[config.mk]
export PLATFORM = ihp-sg13g2
export DESIGN_NAME = memwb_skid_reg
export DESIGN_NICKNAME = d
export VERILOG_FILES = /design/src/rtl/memwb_skid_reg.sv
export SDC_FILE = /design/constraint.sdc
export NUM_CORES = 1
export LEC_CHECK = 0
export BUFFER_PORTS_ARGS = -buffer_cell sg13g2_buf_2
export CAP_MARGIN = 30
export CELL_PAD_IN_SITES_DETAIL_PLACEMENT = 2
export CELL_PAD_IN_SITES_GLOBAL_PLACEMENT = 2
export CORE_MARGIN = 20
export CORE_UTILIZATION = 32
export DETAILED_ROUTE_END_ITERATION = 7
export PLACE_DENSITY = 0.76
export SYNTH_ARGS = -nofsm -noshare
export SYNTH_HDL_FRONTEND = slang
export SYNTH_SLANG_ARGS = --single-unit
[constraint.sdc]
create_clock -name clk -period 1.2 [get_ports clk]
set_clock_uncertainty 0.05 [all_clocks]
set_input_delay 0.06 -clock clk [delete_from_list [all_inputs] [get_ports clk]]
set_output_delay 0.06 -clock clk [all_outputs]
set_load 0.02 [all_outputs]
[src/rtl/memwb_skid_reg.sv]
// ----------------------------------------------------------------------------
// memwb_skid_reg
//
// MEM/WB pipeline stage built as a two-entry skid buffer. It sits between the
// data-memory stage and the register-file write port. An entry carries the
// RegWrite/MemToReg control bits, the destination register index, the ALU
// result and the load data. The stage produces the final writeback enable and
// writeback data, and it counts the cycles in which WB stalls it.
//
// Storage is a head register, which drives the *_out ports, and a skid
// register. The occupancy FSM (EMPTY/ONE/FULL) holds the valid bits of both:
//   head valid = state != EMPTY
//   skid valid = state == FULL
// The FSM state is also visible on the occupancy port.
//
// Handshake (valid/ready):
//   A transfer happens on a rising clock edge when valid and ready are both
//   high. The producer holds valid and the payload stable until that edge.
//   The consumer may drive ready at any time. On the input side,
//   in_ready = !skid_valid and is forced low during rst. It depends only on
//   registered state, so there is no combinational path from out_ready to
//   in_ready.
//
// Ports:
//   clk, rst            rising-edge clock; synchronous active-high reset
//   flush               drops every held entry and the same-cycle input
//   in_valid/in_ready   input handshake from the MEM stage
//   *_in                incoming entry fields
//   out_valid/out_ready output handshake towards WB
//   *_out               head entry fields (registered)
//   wb_en, wb_data      final register-file write enable and data
//   occupancy           number of held entries (0..2)
//   stall_cnt           saturating count of out_valid & !out_ready cycles
// ----------------------------------------------------------------------------
module memwb_skid_reg #(
    parameter int DATA_W     = 32,
    parameter int REG_ADDR_W = 5,
    parameter int ZERO_REG   = 1,
    parameter int CNT_W      = 16
) (
    input  logic                  clk,
    input  logic                  rst,
    input  logic                  flush,

    input  logic                  in_valid,
    output logic                  in_ready,
    input  logic                  RegWrite_in,
    input  logic                  MemToReg_in,
    input  logic [REG_ADDR_W-1:0] DestReg_in,
    input  logic [DATA_W-1:0]     ALU_result_in,
    input  logic [DATA_W-1:0]     MemRead_data_in,

    output logic                  out_valid,
    input  logic                  out_ready,
    output logic                  RegWrite_out,
    output logic                  MemToReg_out,
    output logic [REG_ADDR_W-1:0] DestReg_out,
    output logic [DATA_W-1:0]     ALU_result_out,
    output logic [DATA_W-1:0]     MemRead_data_out,

    output logic                  wb_en,
    output logic [DATA_W-1:0]     wb_data,
    output logic [1:0]            occupancy,
    output logic [CNT_W-1:0]      stall_cnt
);

    // ------------------------------------------------------------------
    // Occupancy state machine
    // ------------------------------------------------------------------
    typedef enum logic [1:0] {
        ST_EMPTY = 2'd0,
        ST_ONE   = 2'd1,
        ST_FULL  = 2'd2
    } state_e;

    state_e state_q, state_d;

    logic head_valid;
    logic skid_valid;
    logic accept;
    logic consume;

    // Load strobes chosen by the next-state logic.
    logic head_from_in;
    logic head_from_skid;
    logic skid_from_in;

    // Head register
    logic                  head_rw_q,   head_rw_d;
    logic                  head_m2r_q,  head_m2r_d;
    logic [REG_ADDR_W-1:0] head_dest_q, head_dest_d;
    logic [DATA_W-1:0]     head_alu_q,  head_alu_d;
    logic [DATA_W-1:0]     head_mrd_q,  head_mrd_d;

    // Skid register
    logic                  skid_rw_q,   skid_rw_d;
    logic                  skid_m2r_q,  skid_m2r_d;
    logic [REG_ADDR_W-1:0] skid_dest_q, skid_dest_d;
    logic [DATA_W-1:0]     skid_alu_q,  skid_alu_d;
    logic [DATA_W-1:0]     skid_mrd_q,  skid_mrd_d;

    // Stall counter
    logic [CNT_W-1:0] stall_q, stall_d;

    logic dest_is_zero;

    assign head_valid = (state_q != ST_EMPTY);
    assign skid_valid = (state_q == ST_FULL);

    // Ready comes from registered state only. Holding it low during rst
    // stops a producer from seeing a transfer that reset then discards.
    assign in_ready = ~skid_valid & ~rst;

    assign accept  = in_valid & in_ready;
    assign consume = head_valid & out_ready;

    always_comb begin
        state_d        = state_q;
        head_from_in   = 1'b0;
        head_from_skid = 1'b0;
        skid_from_in   = 1'b0;

        unique case (state_q)
            ST_EMPTY: begin
                if (accept) begin
                    head_from_in = 1'b1;
                    state_d      = ST_ONE;
                end
            end
            ST_ONE: begin
                if (accept && consume) begin
                    // The head leaves and the new entry replaces it directly.
                    head_from_in = 1'b1;
                end else if (accept) begin
                    skid_from_in = 1'b1;
                    state_d      = ST_FULL;
                end else if (consume) begin
                    state_d = ST_EMPTY;
                end
            end
            ST_FULL: begin
                // in_ready is low here, so only the drain path applies.
                if (consume) begin
                    head_from_skid = 1'b1;
                    state_d        = ST_ONE;
                end
            end
            default: begin
                state_d = ST_EMPTY;
            end
        endcase

        // Flush drops everything, including the entry offered this cycle.
        // The payload registers keep stale values, but nothing marks them
        // valid.
        if (flush) begin
            state_d        = ST_EMPTY;
            head_from_in   = 1'b0;
            head_from_skid = 1'b0;
            skid_from_in   = 1'b0;
        end
    end

    // ------------------------------------------------------------------
    // Payload next-state
    // ------------------------------------------------------------------
    always_comb begin
        head_rw_d   = head_rw_q;
        head_m2r_d  = head_m2r_q;
        head_dest_d = head_dest_q;
        head_alu_d  = head_alu_q;
        head_mrd_d  = head_mrd_q;

        if (head_from_in) begin
            head_rw_d   = RegWrite_in;
            head_m2r_d  = MemToReg_in;
            head_dest_d = DestReg_in;
            head_alu_d  = ALU_result_in;
            head_mrd_d  = MemRead_data_in;
        end else if (head_from_skid) begin
            head_rw_d   = skid_rw_q;
            head_m2r_d  = skid_m2r_q;
            head_dest_d = skid_dest_q;
            head_alu_d  = skid_alu_q;
            head_mrd_d  = skid_mrd_q;
        end
    end

    always_comb begin
        skid_rw_d   = skid_rw_q;
        skid_m2r_d  = skid_m2r_q;
        skid_dest_d = skid_dest_q;
        skid_alu_d  = skid_alu_q;
        skid_mrd_d  = skid_mrd_q;

        if (skid_from_in) begin
            skid_rw_d   = RegWrite_in;
            skid_m2r_d  = MemToReg_in;
            skid_dest_d = DestReg_in;
            skid_alu_d  = ALU_result_in;
            skid_mrd_d  = MemRead_data_in;
        end
    end

    // Counts every cycle in which WB holds off a valid head, flush cycles
    // included. Only rst clears the counter.
    always_comb begin
        stall_d = stall_q;
        if (head_valid && !out_ready && (stall_q != {CNT_W{1'b1}})) begin
            stall_d = stall_q + CNT_W'(1);
        end
    end

    // ------------------------------------------------------------------
    // Registers
    // ------------------------------------------------------------------
    always_ff @(posedge clk) begin
        if (rst) begin
            state_q     <= ST_EMPTY;
            head_rw_q   <= 1'b0;
            head_m2r_q  <= 1'b0;
            head_dest_q <= '0;
            head_alu_q  <= '0;
            head_mrd_q  <= '0;
            skid_rw_q   <= 1'b0;
            skid_m2r_q  <= 1'b0;
            skid_dest_q <= '0;
            skid_alu_q  <= '0;
            skid_mrd_q  <= '0;
            stall_q     <= '0;
        end else begin
            state_q     <= state_d;
            head_rw_q   <= head_rw_d;
            head_m2r_q  <= head_m2r_d;
            head_dest_q <= head_dest_d;
            head_alu_q  <= head_alu_d;
            head_mrd_q  <= head_mrd_d;
            skid_rw_q   <= skid_rw_d;
            skid_m2r_q  <= skid_m2r_d;
            skid_dest_q <= skid_dest_d;
            skid_alu_q  <= skid_alu_d;
            skid_mrd_q  <= skid_mrd_d;
            stall_q     <= stall_d;
        end
    end

    // ------------------------------------------------------------------
    // Outputs
    // ------------------------------------------------------------------
    assign out_valid        = head_valid;
    assign RegWrite_out     = head_rw_q;
    assign MemToReg_out     = head_m2r_q;
    assign DestReg_out      = head_dest_q;
    assign ALU_result_out   = head_alu_q;
    assign MemRead_data_out = head_mrd_q;

    assign occupancy = 2'(state_q);
    assign stall_cnt = stall_q;

    // Register 0 is hardwired on RISC-style files, so a write to it is
    // dropped here when ZERO_REG is set.
    assign dest_is_zero = (ZERO_REG != 0) && (head_dest_q == '0);

    // A flushed head must never write, even if WB is ready this cycle.
    assign wb_en   = head_valid & out_ready & head_rw_q & ~dest_is_zero & ~flush;
    assign wb_data = head_m2r_q ? head_mrd_q : head_alu_q;

endmodule

[ihp-sg13g2_excerpts/config.mk]
# Excerpt of ihp-sg13g2/config.mk
# A value set with ?= is a default, which the design's own settings replace.
export DONT_USE_CELLS += \
sg13g2_lgcp_1 \
sg13g2_sighold \
sg13g2_slgcp_1 \
sg13g2_dfrbp_2
export IO_PLACER_V ?= Metal2
export IO_PLACER_H ?= Metal3
export MIN_ROUTING_LAYER    ?= Metal2
export MAX_ROUTING_LAYER    ?= Metal5
[ihp-sg13g2_excerpts/tech.lef]
# Excerpt of ihp-sg13g2/lef/sg13g2_tech.lef
LAYER Metal2
  TYPE ROUTING ;
  DIRECTION VERTICAL ;
  PITCH 0.48 ;
  WIDTH 0.20 ;
END Metal2
LAYER Metal3
  TYPE ROUTING ;
  DIRECTION HORIZONTAL ;
  PITCH 0.42 ;
  WIDTH 0.20 ;
END Metal3
LAYER Metal4
  TYPE ROUTING ;
  DIRECTION VERTICAL ;
  PITCH 0.48 ;
  WIDTH 0.20 ;
END Metal4
LAYER Metal5
  TYPE ROUTING ;
  DIRECTION HORIZONTAL ;
  PITCH 0.42 ;
  WIDTH 0.20 ;
END Metal5
# Excerpt of ihp-sg13g2/lef/sg13g2_stdcell.lef
SITE CoreSite
  CLASS CORE ;
  SIZE 0.48 BY 3.78 ;
END CoreSite
[ihp-sg13g2_excerpts/setRC.tcl]
# Excerpt of ihp-sg13g2/setRC.tcl
# kohm/um and pF/um, for estimates until the routed wires are extracted.
set_layer_rc -layer Metal2 -resistance 2.53519E-03 -capacitance 1.69121E-04
set_layer_rc -layer Metal3 -resistance 1.54329E-03 -capacitance 1.82832E-04
set_layer_rc -layer Metal4 -resistance 6.31424E-04 -capacitance 1.66454E-04
set_layer_rc -layer Metal5 -resistance 6.84051E-04 -capacitance 8.57431E-05
set_wire_rc -signal -resistance 2.07259E-03 -capacitance 1.73072E-04
set_wire_rc -clock -resistance 2.48603E-03 -capacitance 1.44812E-04
[ihp-sg13g2_excerpts/cells.lib]
/* An excerpt, not the whole library; the values are those that the flow read. It holds, for a
   selection of cell families, the type with the most instances after synthesis of the first run.
   Some cells of the worst setup path after synthesis of the first run are included. Some of that
   path's arcs have their delay table, with only the index points near the path's slews and loads.
   Of an arc's conditions, only those that set its delay on the path are kept. The other tables are
   samples, cut to their first index points. Other cells, attributes and tables are omitted. */
/* ihp-sg13g2/lib/sg13g2_stdcell_typ_1p20V_25C.lib */
library (sg13g2_stdcell_typ_1p20V_25C) {
  delay_model : table_lookup;
  capacitive_load_unit (1,pf);
  leakage_power_unit : "1pW";
  time_unit : "1ns";
  voltage_unit : "1V";
  nom_temperature : 25;
  nom_voltage : 1.2;
  operating_conditions (sg13g2_stdcell_typ_1p20V_25C) {
    process : 1;
    temperature : 25;
    voltage : 1.2;
  }
  lu_table_template (TIMING_DELAY_7x7ds1) {
    variable_1 : input_net_transition;
    variable_2 : total_output_net_capacitance;
  }
  power_lut_template (passive_POWER_7x1ds1) {
    variable_1 : input_transition_time;
  }
  cell (sg13g2_a21oi_1) {
    area : 9.072;
    cell_leakage_power : 114.477;
    pin (Y) {
      direction : "output";
      function : "!((A1*A2)+B1)";
    }
    pin (A1) {
      direction : "input";
      capacitance : 0.00301392;
    }
    pin (A2) {
      direction : "input";
      capacitance : 0.00304949;
    }
    pin (B1) {
      direction : "input";
      capacitance : 0.00287829;
    }
  }
  cell (sg13g2_buf_4) {
    area : 14.5152;
    pin (X) {
      direction : "output";
      function : "A";
      timing () {
        related_pin : "A";
        timing_sense : positive_unate;
        timing_type : combinational;
        cell_fall (TIMING_DELAY_7x7ds1) {
          index_1 ("0.0186, 0.0966");
          index_2 ("0.001, 0.0936, 0.156");
          values ( \
            "0.0624446, 0.126646, 0.162059", \
            "0.0998451, 0.165055, 0.200625" \
          );
        }
      }
    }
    pin (A) {
      direction : "input";
      capacitance : 0.00370215;
    }
  }
  cell (sg13g2_dfrbpq_1) {
    area : 48.9888;
    cell_leakage_power : 510.516;
    pin (Q) {
      direction : "output";
      function : "IQ";
      timing () {
        related_pin : "CLK";
        timing_sense : non_unate;
        timing_type : rising_edge;
        cell_rise (TIMING_DELAY_7x7ds1) {
          index_1 ("0.0186, 0.0966, 0.174");
          index_2 ("0.001, 0.0234, 0.039");
          values ( \
            "0.156312, 0.221556, 0.264872", \
            "0.193883, 0.259702, 0.303134", \
            "0.219552, 0.28525, 0.328671" \
          );
        }
      }
    }
    pin (CLK) {
      direction : "input";
      capacitance : 0.00276968;
      internal_power () {
        rise_power (passive_POWER_7x1ds1) {
          index_1 ("0.0186, 0.0966");
          values ( \
            "0.0110468, 0.0106605" \
          );
        }
      }
    }
    pin (D) {
      direction : "input";
      capacitance : 0.00141962;
    }
    pin (RESET_B) {
      direction : "input";
      capacitance : 0.00508666;
    }
    ff (IQ,IQN) {
      clear : "RESET_B'";
      clocked_on : "CLK";
      next_state : "D";
    }
  }
  cell (sg13g2_mux2_1) {
    area : 18.144;
    pin (X) {
      direction : "output";
      function : "(!S*A0)+(S*A1)";
      timing () {
        related_pin : "S";
        timing_sense : negative_unate;
        timing_type : combinational;
        when : "(A0 * !A1)";
        cell_fall (TIMING_DELAY_7x7ds1) {
          index_1 ("0.0966, 0.174, 0.3294");
          index_2 ("0.001, 0.0234, 0.039");
          values ( \
            "0.171992, 0.237997, 0.274246", \
            "0.193266, 0.259153, 0.295551", \
            "0.223782, 0.289763, 0.326061" \
          );
        }
      }
    }
    pin (A0) {
      direction : "input";
      capacitance : 0.00278055;
    }
    pin (A1) {
      direction : "input";
      capacitance : 0.00288461;
    }
    pin (S) {
      direction : "input";
      capacitance : 0.00505031;
    }
  }
  cell (sg13g2_nand2_1) {
    area : 7.2576;
    cell_leakage_power : 81.2456;
    pin (Y) {
      direction : "output";
      function : "!(A*B)";
    }
    pin (A) {
      direction : "input";
      capacitance : 0.00288593;
    }
    pin (B) {
      direction : "input";
      capacitance : 0.00297812;
    }
  }
  cell (sg13g2_nand4_1) {
    area : 10.8864;
    pin (Y) {
      direction : "output";
      function : "!(A*B*C*D)";
      timing () {
        related_pin : "B";
        timing_sense : negative_unate;
        timing_type : combinational;
        cell_fall (TIMING_DELAY_7x7ds1) {
          index_1 ("0.0966, 0.174");
          index_2 ("0.001, 0.0234, 0.039");
          values ( \
            "0.0971045, 0.281225, 0.404159", \
            "0.115536, 0.311595, 0.435433" \
          );
        }
      }
    }
    pin (A) {
      direction : "input";
      capacitance : 0.00287103;
    }
    pin (B) {
      direction : "input";
      capacitance : 0.00301034;
    }
    pin (C) {
      direction : "input";
      capacitance : 0.00302907;
    }
    pin (D) {
      direction : "input";
      capacitance : 0.00299934;
    }
  }
  cell (sg13g2_or4_1) {
    area : 14.5152;
    pin (X) {
      direction : "output";
      function : "(A+B+C+D)";
      timing () {
        related_pin : "C";
        timing_sense : positive_unate;
        timing_type : combinational;
        cell_fall (TIMING_DELAY_7x7ds1) {
          index_1 ("0.0966, 0.174, 0.3294");
          index_2 ("0.001, 0.0234");
          values ( \
            "0.191865, 0.279143", \
            "0.213231, 0.301363", \
            "0.247228, 0.338341" \
          );
        }
      }
    }
    pin (A) {
      direction : "input";
      capacitance : 0.00258785;
    }
    pin (B) {
      direction : "input";
      capacitance : 0.00249715;
    }
    pin (C) {
      direction : "input";
      capacitance : 0.00246439;
    }
    pin (D) {
      direction : "input";
      capacitance : 0.00238229;
    }
  }
}
---- Word level (Yosys, flattened, before mapping) ----
Cells that the tools add are included.
word-level totals
  register bits ........................... 160
  bits of input ports ..................... 76
  output and inout port bits .............. 124
  word-level logic and storage cells ...... 67
operators by class
  add/subtract/negate cells ............... 1
  equal/unequal tests ..................... 7
  multiplexer cells ....................... 27
  bitwise gates (word level) .............. 10
  reductions and logical operators ........ 10
operator list
  kind                                                             number
  32-bit two-way mux                                               5
  16-bit by 1-bit adder with 16-bit output, second input constant  1
  16-bit != test, second input constant                            1
  1-bit two-way mux                                                13
  2-bit two-way mux                                                5
  5-bit two-way mux                                                2
  1-bit AND                                                        6
  2-bit one-hot mux with 3 select lines                            1
  5-bit logical NOT                                                1
  2-bit != test, second input constant                             2
  1-bit inverter                                                   4
  4-bit AND reduction                                              1
  2-bit nonzero test                                               2
  1-bit logical AND                                                3
  3-bit != test, second input constant                             1
  2-bit by 1-bit == test with 1-bit output, second input constant  1
  2-bit == test, second input constant                             1
  2-bit logical NOT                                                1
  2-bit by 1-bit != test with 1-bit output, second input constant  1
  1-bit one-hot mux with 2 select lines                            1
  2-bit OR reduction                                               1
  1-bit logical NOT                                                1

---- Depth between registers and ports, before layout ----
Gate-level depths: netlist of the first run.
  depth in word-level cells ............... 9
  depth in mapped cells ................... 8
  depth with buffers taken out ............ 5

---- Worst setup path before layout of the first run ----
No wires, ideal clock.
  path kind ............................... flip-flop to flip-flop
  start point ............................. reg stall_q[1] (netlist: stall_cnt[1])
  end point ............................... reg stall_q[9] (netlist: stall_cnt[9])
  setup time .............................. 0.122 ns
  arrival ................................. 1.070 ns
  setup slack ............................. -0.042 ns
  cell stages (with the launch flop) ...... 6
  buffers on the path ..................... 1
  cell sequence ........................... dfrbpq_1 > nand4_1 > or4_1 > buf_4 > nor4_2 > mux2_1
on the way
  word-level cells in the longest chain between the ends .. 2
  elaborated cells on any way between the ends .. 3
ends and longest elaborated chain
  what                                                                              RTL line  text
  start, declared                                                                   103       logic [CNT_W-1:0] stall_q, stall_d;
  start signal, assigned                                                            243       stall_q <= stall_d;
  branches (longest 2 deep; another with 16-bit by 1-bit adder with 16-bit output)  --
Several ways; the timed one is not identified.
A chain may end at the register's enable or synchronous reset.

---- Worst setup path in the final report of the first run ----
  start point ............................. reg head_m2r_q (netlist: MemToReg_out)
  end point ............................... out wb_data[5]
on the way
  word-level cells in the longest chain between the ends .. 1
ends and longest elaborated chain
  what                    RTL line  text
  start, declared         90        logic head_m2r_q, head_m2r_d;
  start signal, assigned  234       head_m2r_q <= head_m2r_d;
  32-bit two-way mux      266       assign wb_data = head_m2r_q ? head_mrd_q : head_alu_q;
  end, declared           62        output logic [DATA_W-1:0] wb_data,
No other way between the ends.

---- The excerpt's cells in the synthesized netlist of the first run ----
instances and area
  cell type         number  area (µm²)
  nand2_1           182     1,320.9
  dfrbpq_1          160     7,838.2
  a21oi_1           159     1,442.4
  buf_4             18      261.3
  nand4_1           6       65.3
  mux2_1            5       90.7
  or4_1             1       14.5
  other types (21)  534     4,688.4
  all cells         1,065   15,721.8

---- Slew, load and delay along the worst setup path after synthesis of the first run ----
No wires, ideal clock.
launch
  path kind ............................... flip-flop to flip-flop
  launch clock arrival .................... 0.0000 ns
arcs
  cell type  timing arc  edge in and out  input transition (ns)  output load (pF)  cell delay (ns)
  dfrbpq_1   CLK->Q      rise->rise       0.0000                 0.0347            0.2438
  nand4_1    B->Y        rise->fall       0.1484                 0.0109            0.1942
  or4_1      C->X        fall->fall       0.1694                 0.0036            0.2220
  buf_4      A->X        fall->fall       0.0453                 0.0290            0.0948
  nor4_2     B->Y        fall->rise       0.0375                 0.0051            0.1372
  mux2_1     S->X        rise->fall       0.1159                 0.0014            0.1786
at the end point
  arrival ................................. 1.0705 ns
  data required time ...................... 1.0282 ns
  setup slack ............................. -0.0423 ns

==> results of run 1 <==
## area by class of cell
cell class | count | area, um^2
fillers | 2959 | 22600
tie cells | 160 | 1160
flip-flops and latches | 160 | 7850
repair buffers | 503 | 6650
multi-input cells | 730 | 7510
clock buffers | 50 | 1510
inverters | 80 | 441
## cell usage after synthesis (5+ instances only)
cell type | number | share of area (%)
inv_1 | 79 | 2.7
buf_4 | 18 | 1.7
nor4_2 | 5 | 0.69
nor2b_1 | 9 | 0.52
mux2_1 | 5 | 0.58
and3_1 | 71 | 5.7
nand3_1 | 6 | 0.35
nand2_1 | 182 | 8.4
dfrbpq_1 | 160 | 50
a21oi_1 | 159 | 9.2
o21ai_1 | 37 | 2.1
buf_1 | 50 | 2.3
buf_2 | 25 | 1.4
nor3_1 | 152 | 8.8
nand4_1 | 6 | 0.42
nor2_1 | 83 | 3.8
## where the power goes
part	total (uW)	switching (uW)	internal, uW
logic	1470	821	652
registers	7490	93.6	7390
clock network	5950	1980	3970
## repair_timing
item | CTS | global route
gates resized for setup | 53 | 263
hold buffers | 77 | 0
gates cloned | 0 | 0
pin swaps | 12 | 74
hold endpoints to repair | 144 | 0
setup endpoints to repair | 135 | 179
setup buffers | 17 | 21
## flip-flops by register name, summed over array words and instances, names as in the netlist
signal and cells:
ALU_result_out 32, DestReg_out 5, MemRead_data_out 32, MemToReg_out 1, RegWrite_out 1, occupancy 2
skid_alu_q 32, skid_dest_q 5, skid_m2r_q 1, skid_mrd_q 32, skid_rw_q 1, stall_cnt 16
## per-layer routing
layer	GRT usage, %	vias up	wire, um
Metal3	15.5	250	24700
Metal1	-	4784	-
Metal4	0.0315	2	2070
Metal2	26.9	4972	35300
Metal5	0	-	5
## worst reg2reg max path, stage delays in order, from the launching register on
cell	delay, ns
dfrbpq_2	0.21
nor2b_1	0.13
buf_1	0.12
nand3_1	0.10
buf_4	0.12
buf_16	0.08
buf_8	0.07
buf_16	0.08
nand2_1	0.05
a21oi_1	0.08
## cell families after synthesis
logic type	after synthesis	synth area share, %
other	1	0.0462
AO/OA/AOI/OAI	196	11.3
buffers and inverters	174	8.34
flip-flops	160	49.9
multiplexers	5	0.577
AND/OR/NAND/NOR	529	29.9
## through the flow
step | hold slack [ns] | setup TNS (ns)
global placement | 0.188 | -0.0379
CTS | 0.0598 | -1.19
global route | 0.0931 | -15.64
detailed placement | 0.191 | -2.42
floorplan | 0.0701 | 0
finish | 0.0988 | -1.24
## final timing paths
kind | from | to | slack [ns] | depth (start not counted)
setup / recovery | MemToReg_out$_SDFFE_PP0P_ | wb_data[5] | -0.06 | 4
setup reg to reg | occupancy[1]$_SDFFE_PP0P_ | skid_alu_q[30]$_SDFFE_PP0P_ | -0.05 | 9
hold reg to reg | skid_mrd_q[17]$_SDFFE_PP0P_ | skid_mrd_q[17]$_SDFFE_PP0P_ | 0.25 | 2
hold / removal | flush | skid_alu_q[16]$_SDFFE_PP0P_ | 0.1 | 6
==> summary.md, run 1 <==
| Metric | Value |
|---|---|
| CP endpoint kind | primary output |
| Overall power | 14900 uW |
| CP Launch Type | flip-flop |
| Peak VDD IR | 35.1 mV |
| Setup violations, final | 70 |
| Clk pin slew, worst setup/hold paths | 0.03 ns |
| Largest net degree at the start of global routing | 17 |
| Die width | 262 um |
| Most frequent cells in the layout | buf_2, tiehi, dfrbpq_1 |
| Iter 0 DRT Violations | 534 |
| Critical Path AT | 1.15 ns |
| PnR worst setup slack | -0.0585 ns |
| Synth Instances | 1065 |
| Commonest non-fill, non-tap cell in the layout | buf_2 |
| PwrDens | 593 mW/mm^2 |
| Post-Layout Cell Count | 1683 |
| Worst path top cell family by delay | buffers and inverters |
| Violated checks | max-fanout violations, negative setup slack |
| Core area | 0.0477 mm^2 |
| Total CTS buffers | 49 |
| Initial antenna violation count | 0 |
| Most used DFF post-synth | dfrbpq_1 |
| Ys Warns | 1 |
| Total Wirelength | 62100 um |
| HP Class | in2reg |
| Post-route DRC | 0 |
| Relative slew margins | 88.7% |
| Clock buffer depth | 3 |
| CP cell instances | buf_8 -> buf_2 -> o21ai_1 -> buf_2 |
| Initial cell density of the core | 33.0% |
| Final hold vios | 0 |
| MaxCap Viol Count | 0 |
| Clk sinks | 160 |
| CP dominant cell by count | buf_2 |
| Share of cells above drive strength 1 | 33.0% |
| Net count, final | 1760 |
| Leakage | 1.59 uW |
| Number of tapcells | 0 |
| Share of the core filled with cells | 52.7% |
| Minimum clock period | 1.26 ns |
| H-Tree Depth | 5 |
| DPL Wire Length | 41300 um |
| ANT nets after route | 0 |
| Worst Path Class, Setup | reg2out |
| Area grow syn2layout | 59.8% |
| CP peak stage delay | 0.24 ns |
| Pre-CTS WS | -0.0896 ns |
| ANT cells | 0 |
| Worst-Margin Slew | 0.284 ns |
| Worst-Skew Late Latency | 0.39 ns |
| Tcrit/Tclk final | 105% |
| Total global routing overflow | 0 |
| Outcome | finished with violations |
| DR vias | 10000 |
| Distinct cells, synth | 28 |
| Die height | 262 um |
| First-pass GRT wire length | 80400 um |
| CTS tree | built |
| Mapped Area | 0.0157 mm^2 |
| Post-Place Cells | 1521 |
| Post-DR vias/cell | 5.95 |
| Number of cell rows | 57 |
| Max-fanout violation count | 1 |
| RSZ-0062 raised after global routing | yes |
| Worst EP required | 1.09 ns |
| I/O pin cnt | 200 |
| Register area share after synthesis | 49.9% |
| Dpl cell area | 0.0198 mm^2 |
| CTS Root Cell | buf_8 |
| Per-cell routed wire length | 36.9 um |
| #FFs+latches synth | 160 |
| Max FO, Critical Path | 7 |
| GP Congestion | 0.559 |
| Syn avg cell area | 14.8 um^2 |
| Fin area | 0.0251 mm^2 |
| Fin. max-slew vios | 0 |
| GRT Total Usage | 10.3% |
| First drt pass iteration count | 4 |
| Buffers & Inverters on Critical Path | 3 |
| DIE AREA | 0.0685 mm^2 |
| Port Buffer Count | 199 |
| Fmax | 795 MHz |
| Vias in the first global route | 10100 |
| Critical path's slowest cell | dfrbpq_2 |
No activity file was read; power rests on OpenSTA's default activity.
==> inputs of run 2 (changes only) <==
--- a/config.mk
+++ b/config.mk
@@ -13,6 +13,7 @@
 export CORE_UTILIZATION = 32
 export DETAILED_ROUTE_END_ITERATION = 7
 export PLACE_DENSITY = 0.76
+export SETUP_SLACK_MARGIN = 0.1
 export SYNTH_ARGS = -nofsm -noshare
 export SYNTH_HDL_FRONTEND = slang
 export SYNTH_SLANG_ARGS = --single-unit
==> constraint.sdc (replaced) <==
create_clock -name clk -period 1.2 [get_ports clk]
set_clock_uncertainty 0.05 [all_clocks]
set_input_delay 0.24 -clock clk [delete_from_list [all_inputs] [get_ports clk]]
set_output_delay 0.24 -clock clk [all_outputs]
set_load 0.02 [all_outputs]
==> summary.md, run 2 (synthesis gave the netlist of run 1 again) <==
| Metric | Value |
|---|---|
| CP Launch Type | flip-flop |
| Minimum clock period | 1.50 ns |
| Hold_ws | 0.0119 ns |
| Commonest non-fill, non-tap cell in the layout | buf_2 |
| PwrDens | 560 mW/mm^2 |
| Fin. max-slew vios | 0 |
| CTS Root Cell | buf_8 |
| DPL Wire Length | 41900 um |
| RSZ-0062 raised after global routing | yes |
| Setup TNS | -27.43 ns |
| Share of the core filled with cells | 57.6% |
| Leakage | 1.52 uW |
| Number of tapcells | 0 |
| Outcome | finished with violations |
| Critical Path AT | 1.21 ns |
| Die width | 262 um |
| CTS tree | built |
| Vias in the first global route | 10700 |
| Share of cells above drive strength 1 | 45.1% |
| Dpl cell area | 0.0202 mm^2 |
| DR vias | 10800 |
| Largest net degree at the start of global routing | 17 |
| Number of cell rows | 57 |
| Iter 0 DRT Violations | 739 |
| Worst Path Class, Setup | reg2out |
| Post-route DRC | 0 |
| Die height | 262 um |
| Final hold vios | 0 |
| Worst-Skew Late Latency | 0.39 ns |
| Most frequent cells in the layout | buf_2, tiehi, nor3_2 |
| Clock buffer depth | 3 |
| Total Wirelength | 74700 um |
| First drt pass iteration count | 5 |
| Total global routing overflow | 0 |
| H-Tree Depth | 5 |
| Per-cell routed wire length | 43.4 um |
| PnR worst setup slack | -0.303 ns |
| CP endpoint kind | primary output |
| Max FO, Critical Path | 7 |
| Worst-Margin Slew | 0.297 ns |
| Setup violations, final | 192 |
| Area grow syn2layout | 74.6% |
| Fmax | 665 MHz |
| Peak VDD IR | 9.83 mV |
| GP Congestion | 0.564 |
| Post-DR vias/cell | 6.28 |
| Initial cell density of the core | 33.0% |
| Net count, final | 1796 |
| GRT Total Usage | 11.8% |
| I/O pin cnt | 200 |
| MaxCap Viol Count | 0 |
| Clk sinks | 160 |
| CP dominant cell by count | buf_2 |
| Port Buffer Count | 199 |
| First-pass GRT wire length | 90500 um |
| Violated checks | max-fanout violations, negative setup slack |
| ANT cells | 0 |
| Max-fanout violation count | 1 |
| CP cell instances | buf_8 -> buf_2 -> o21ai_1 -> buf_2 |
| DIE AREA | 0.0685 mm^2 |
| HP Class | in2reg |
| Fin area | 0.0275 mm^2 |
| Tcrit/Tclk final | 125% |
| ANT nets after route | 0 |
| Worst EP required | 0.91 ns |
| Core area | 0.0477 mm^2 |
| Total CTS buffers | 49 |
| Critical path's slowest cell | o21ai_1 |
| Fill count | 2757 |
| Initial antenna violation count | 0 |
| Clk pin slew, worst setup/hold paths | 0.03 ns |
| Relative slew margins | 88.2% |
| CP peak stage delay | 0.22 ns |
==> run 2: cell count changes in the layout (fill, tap and decap cells not counted), sizes merged <==
cell,delta
dlygate4sd3,-12
buf,+49
==> run 2: timing repair <==
action / CTS / global route
endpoints found under the setup margin: 204 / 226
resized for setup: 348 / 213
cloned: 0 / 0
pin swaps: 144 / 126
setup buffers: 30 / 34
hold buffers: 58 / 7
endpoints found under the hold margin: 66 / 7
==> run 2: layout make-up <==
cell class | count | area, um^2 | share of cell area (%)
clock buffers | 51 | 1520 | 5.53
inverters | 80 | 448 | 1.63
multi-input cells | 730 | 8380 | 30.5
flip-flops and latches | 160 | 7890 | 28.7
tie cells | 160 | 1160 | 4.23
repair buffers | 539 | 8070 | 29.4
==> run 2: path summary, 6_finish.rpt <==
kind	to	slack, ns	start	cells after the start
setup reg to reg	MemRead_data_out[1]$_SDFFE_PP0P_	-0.24	occupancy[1]$_SDFFE_PP0P_	10
hold reg to reg	skid_alu_q[14]$_SDFFE_PP0P_	0.25	skid_alu_q[14]$_SDFFE_PP0P_	2
setup / recovery	wb_data[1]	-0.30	MemToReg_out$_SDFFE_PP0P_	4
hold / removal	skid_mrd_q[27]$_SDFFE_PP0P_	0.01	MemRead_data_in[27]	3
==> run 2: per-layer routing <==
layer	track usage [%]	routed length [um]	share of wire (%)
Metal2	31.7	42400	57
Metal3	17.0	28400	38
Metal4	0.0693	3860	5.2
Metal5	0	38	0.051
==> run 2: critical path, delay by kind of cell (launching register included) <==
| family | cells | cell delay (ns) |
|---|---|---|
| AOI/OAI and AO/OA | 1 | 0.22 |
| buffers and inverters | 3 | 0.40 |
| DFF | 1 | 0.21 |
==> run 2: through the flow <==
step	total power, uW	setup WS [ns]	cells
global placement	8580	-0.106	1537
finish	15400	-0.303	1720
detailed placement	8600	-0.172	1541
CTS	14800	-0.235	1680
floorplan	8010	0.0336	1224
global route	15700	-0.319	1720
==> run 2: power by group <==
group | internal, uW | switching (uW)
sequential | 7400 | 95.8
combinational | 761 | 973
clock | 3980 | 2160
total | 12100 | 3230
==> inputs of run 3 (changes only) <==
--- a/config.mk
+++ b/config.mk
@@ -14,6 +14,7 @@
 export DETAILED_ROUTE_END_ITERATION = 7
 export PLACE_DENSITY = 0.76
 export SETUP_SLACK_MARGIN = 0.1
+export SKIP_CTS_REPAIR_TIMING = 1
 export SYNTH_ARGS = -nofsm -noshare
 export SYNTH_HDL_FRONTEND = slang
 export SYNTH_SLANG_ARGS = --single-unit
==> summary.md, run 3 (synthesis gave the netlist of run 1 again) <==
| Metric | Value |
|---|---|
| Outcome | finished with violations |
| Violated checks | max-fanout violations, negative setup slack |
| Cell-internal power | 12100 uW |
| GRT Total Usage | 9.83% |
| Iter 0 DRT Violations | 753 |
| Crit path from | MemToReg_out$_SDFFE_PP0P_ |
| Hold_sp | ALU_result_in[29] |
| HP Class | in2reg |
| ANT nets after route | 0 |
| Post-DR vias/cell | 6.03 |
| Max-fanout violation count | 1 |
| Die height | 262 um |
| Worst Reg2Reg Path Length in Cells | 9 |
| CTS tree | built |
| Vias in the first global route | 9573 |
| Setup violations, final | 185 |
| Flop pwr share | 49.4% |
| Leakage | 1.55 uW |
| Clk sinks | 160 |
| Hold path cells | 3 |
| Initial cell density of the core | 33.0% |
| Clock power share | 40.0% |
| Critical Path AT | 1.19 ns |
| Number of tapcells | 0 |
| GP Congestion | 0.564 |
| DIE AREA | 0.0685 mm^2 |
| Share of cells above drive strength 1 | 43.3% |
| Relative slew margins | 89.1% |
| Share of the core filled with cells | 55.4% |
| PwrDens | 574 mW/mm^2 |
| Clk pin slew, worst setup/hold paths | 0.03 ns |
| Die width | 262 um |
| Commonest non-fill, non-tap cell in the layout | buf_2 |
| MaxCap Viol Count | 0 |
| Total global routing overflow | 0 |
| Fmax | 676 MHz |
| Per-cell routed wire length | 39.6 um |
| Core area | 0.0477 mm^2 |
| Net Switching | 3080 uW |
| Setup TNS | -22.15 ns |
| DR vias | 10200 |
| Total Wirelength | 66600 um |
| Net count, final | 1759 |
| PnR worst setup slack | -0.279 ns |
| First drt pass iteration count | 5 |
| CP Launch Type | flip-flop |
| Minimum clock period | 1.48 ns |
| Area grow syn2layout | 67.9% |
| I/O pin cnt | 200 |
| Initial antenna violation count | 0 |
| Clock buffer depth | 3 |
| First-pass GRT wire length | 75800 um |
| Final hold vios | 0 |
| Number of cell rows | 57 |
| CTS Root Cell | buf_8 |
| Tcrit/Tclk final | 123% |
| Peak VDD IR | 39.8 mV |
| ANT cells | 0 |
| Port Buffer Count | 199 |
| Worst-Skew Late Latency | 0.38 ns |
| Post-route DRC | 0 |
| Max FO, Critical Path | 7 |
| H-Tree Depth | 5 |
| Combinational power share | 10.6% |
| Most frequent cells in the layout | buf_2, tiehi, dfrbpq_1 |
| DPL Wire Length | 41900 um |
| Worst EP required | 0.91 ns |
| Fin. max-slew vios | 0 |
| Worst-Margin Slew | 0.274 ns |
| Largest net degree at the start of global routing | 17 |
| CP endpoint kind | primary output |
| Worst Path Class, Setup | reg2out |
| Reg-to-reg startpoint | occupancy[1]$_SDFFE_PP0P_ |
| Total CTS buffers | 49 |
| RSZ-0062 raised after global routing | yes |
| Switching share of power | 20.3% |
## run 3: cell types whose count changed in the layout (fill, tap and decap cells not counted), sizes merged
cell / change
buf: -8
dlygate4sd3: -29
## run 3: path summary, 6_finish.rpt
path / endpoint / slack (ns)
max: wb_data[29] / -0.28
min: skid_alu_q[29]$_SDFFE_PP0P_ / 0.008
max reg2reg: skid_alu_q[27]$_SDFFE_PP0P_ / -0.22
min reg2reg: skid_mrd_q[16]$_SDFFE_PP0P_ / 0.24
## run 3: cell type report
type	count	area, um^2
fill	2861	21300
multi-input combinational	730	8280
sequential	160	7850
timing repair buffer	502	7140
clock buffer	51	1520
tie	160	1160
inverter	80	448
## run 3: critical path: stages (launching register included)
cell      delay [ns]
dfrbpq_2        0.21
buf_8           0.11
buf_4           0.13
nand2_2         0.09
o21ai_1         0.11
buf_2           0.16
## run 3: through the flow
step | area [um^2] | hold WS, ns | setup slack, ns | instances | power [uW]
floorplan | 16900 | 0.225 | 0.0336 | 1224 | 8010
global placement | 20200 | 0.234 | -0.106 | 1537 | 8580
detailed placement | 20200 | 0.238 | -0.172 | 1541 | 8600
CTS | 21700 | -0.0299 | -0.352 | 1592 | 14500
global route | 26400 | -0.0579 | -0.370 | 1683 | 15500
finish | 26400 | 0.00782 | -0.279 | 1683 | 15200
## run 3: power groups by stage
stage	combinational [uW]	clock, uW	sequential (uW)
finish	1600	6070	7490
global route	1690	6350	7490
CTS	1080	5920	7470
detailed placement	1070	0	7540
global placement	1050	0	7540
floorplan	439	0	7570
## run 3: metal layers
metal / up-vias / routed length [um] / GRT usage (%)
Metal2: 5107 / 38200 / 24.9
Metal1: 4766 / - / -
Metal5: - / 0 / 0
Metal4: 0 / 2210 / 0
Metal3: 278 / 26200 / 15.4
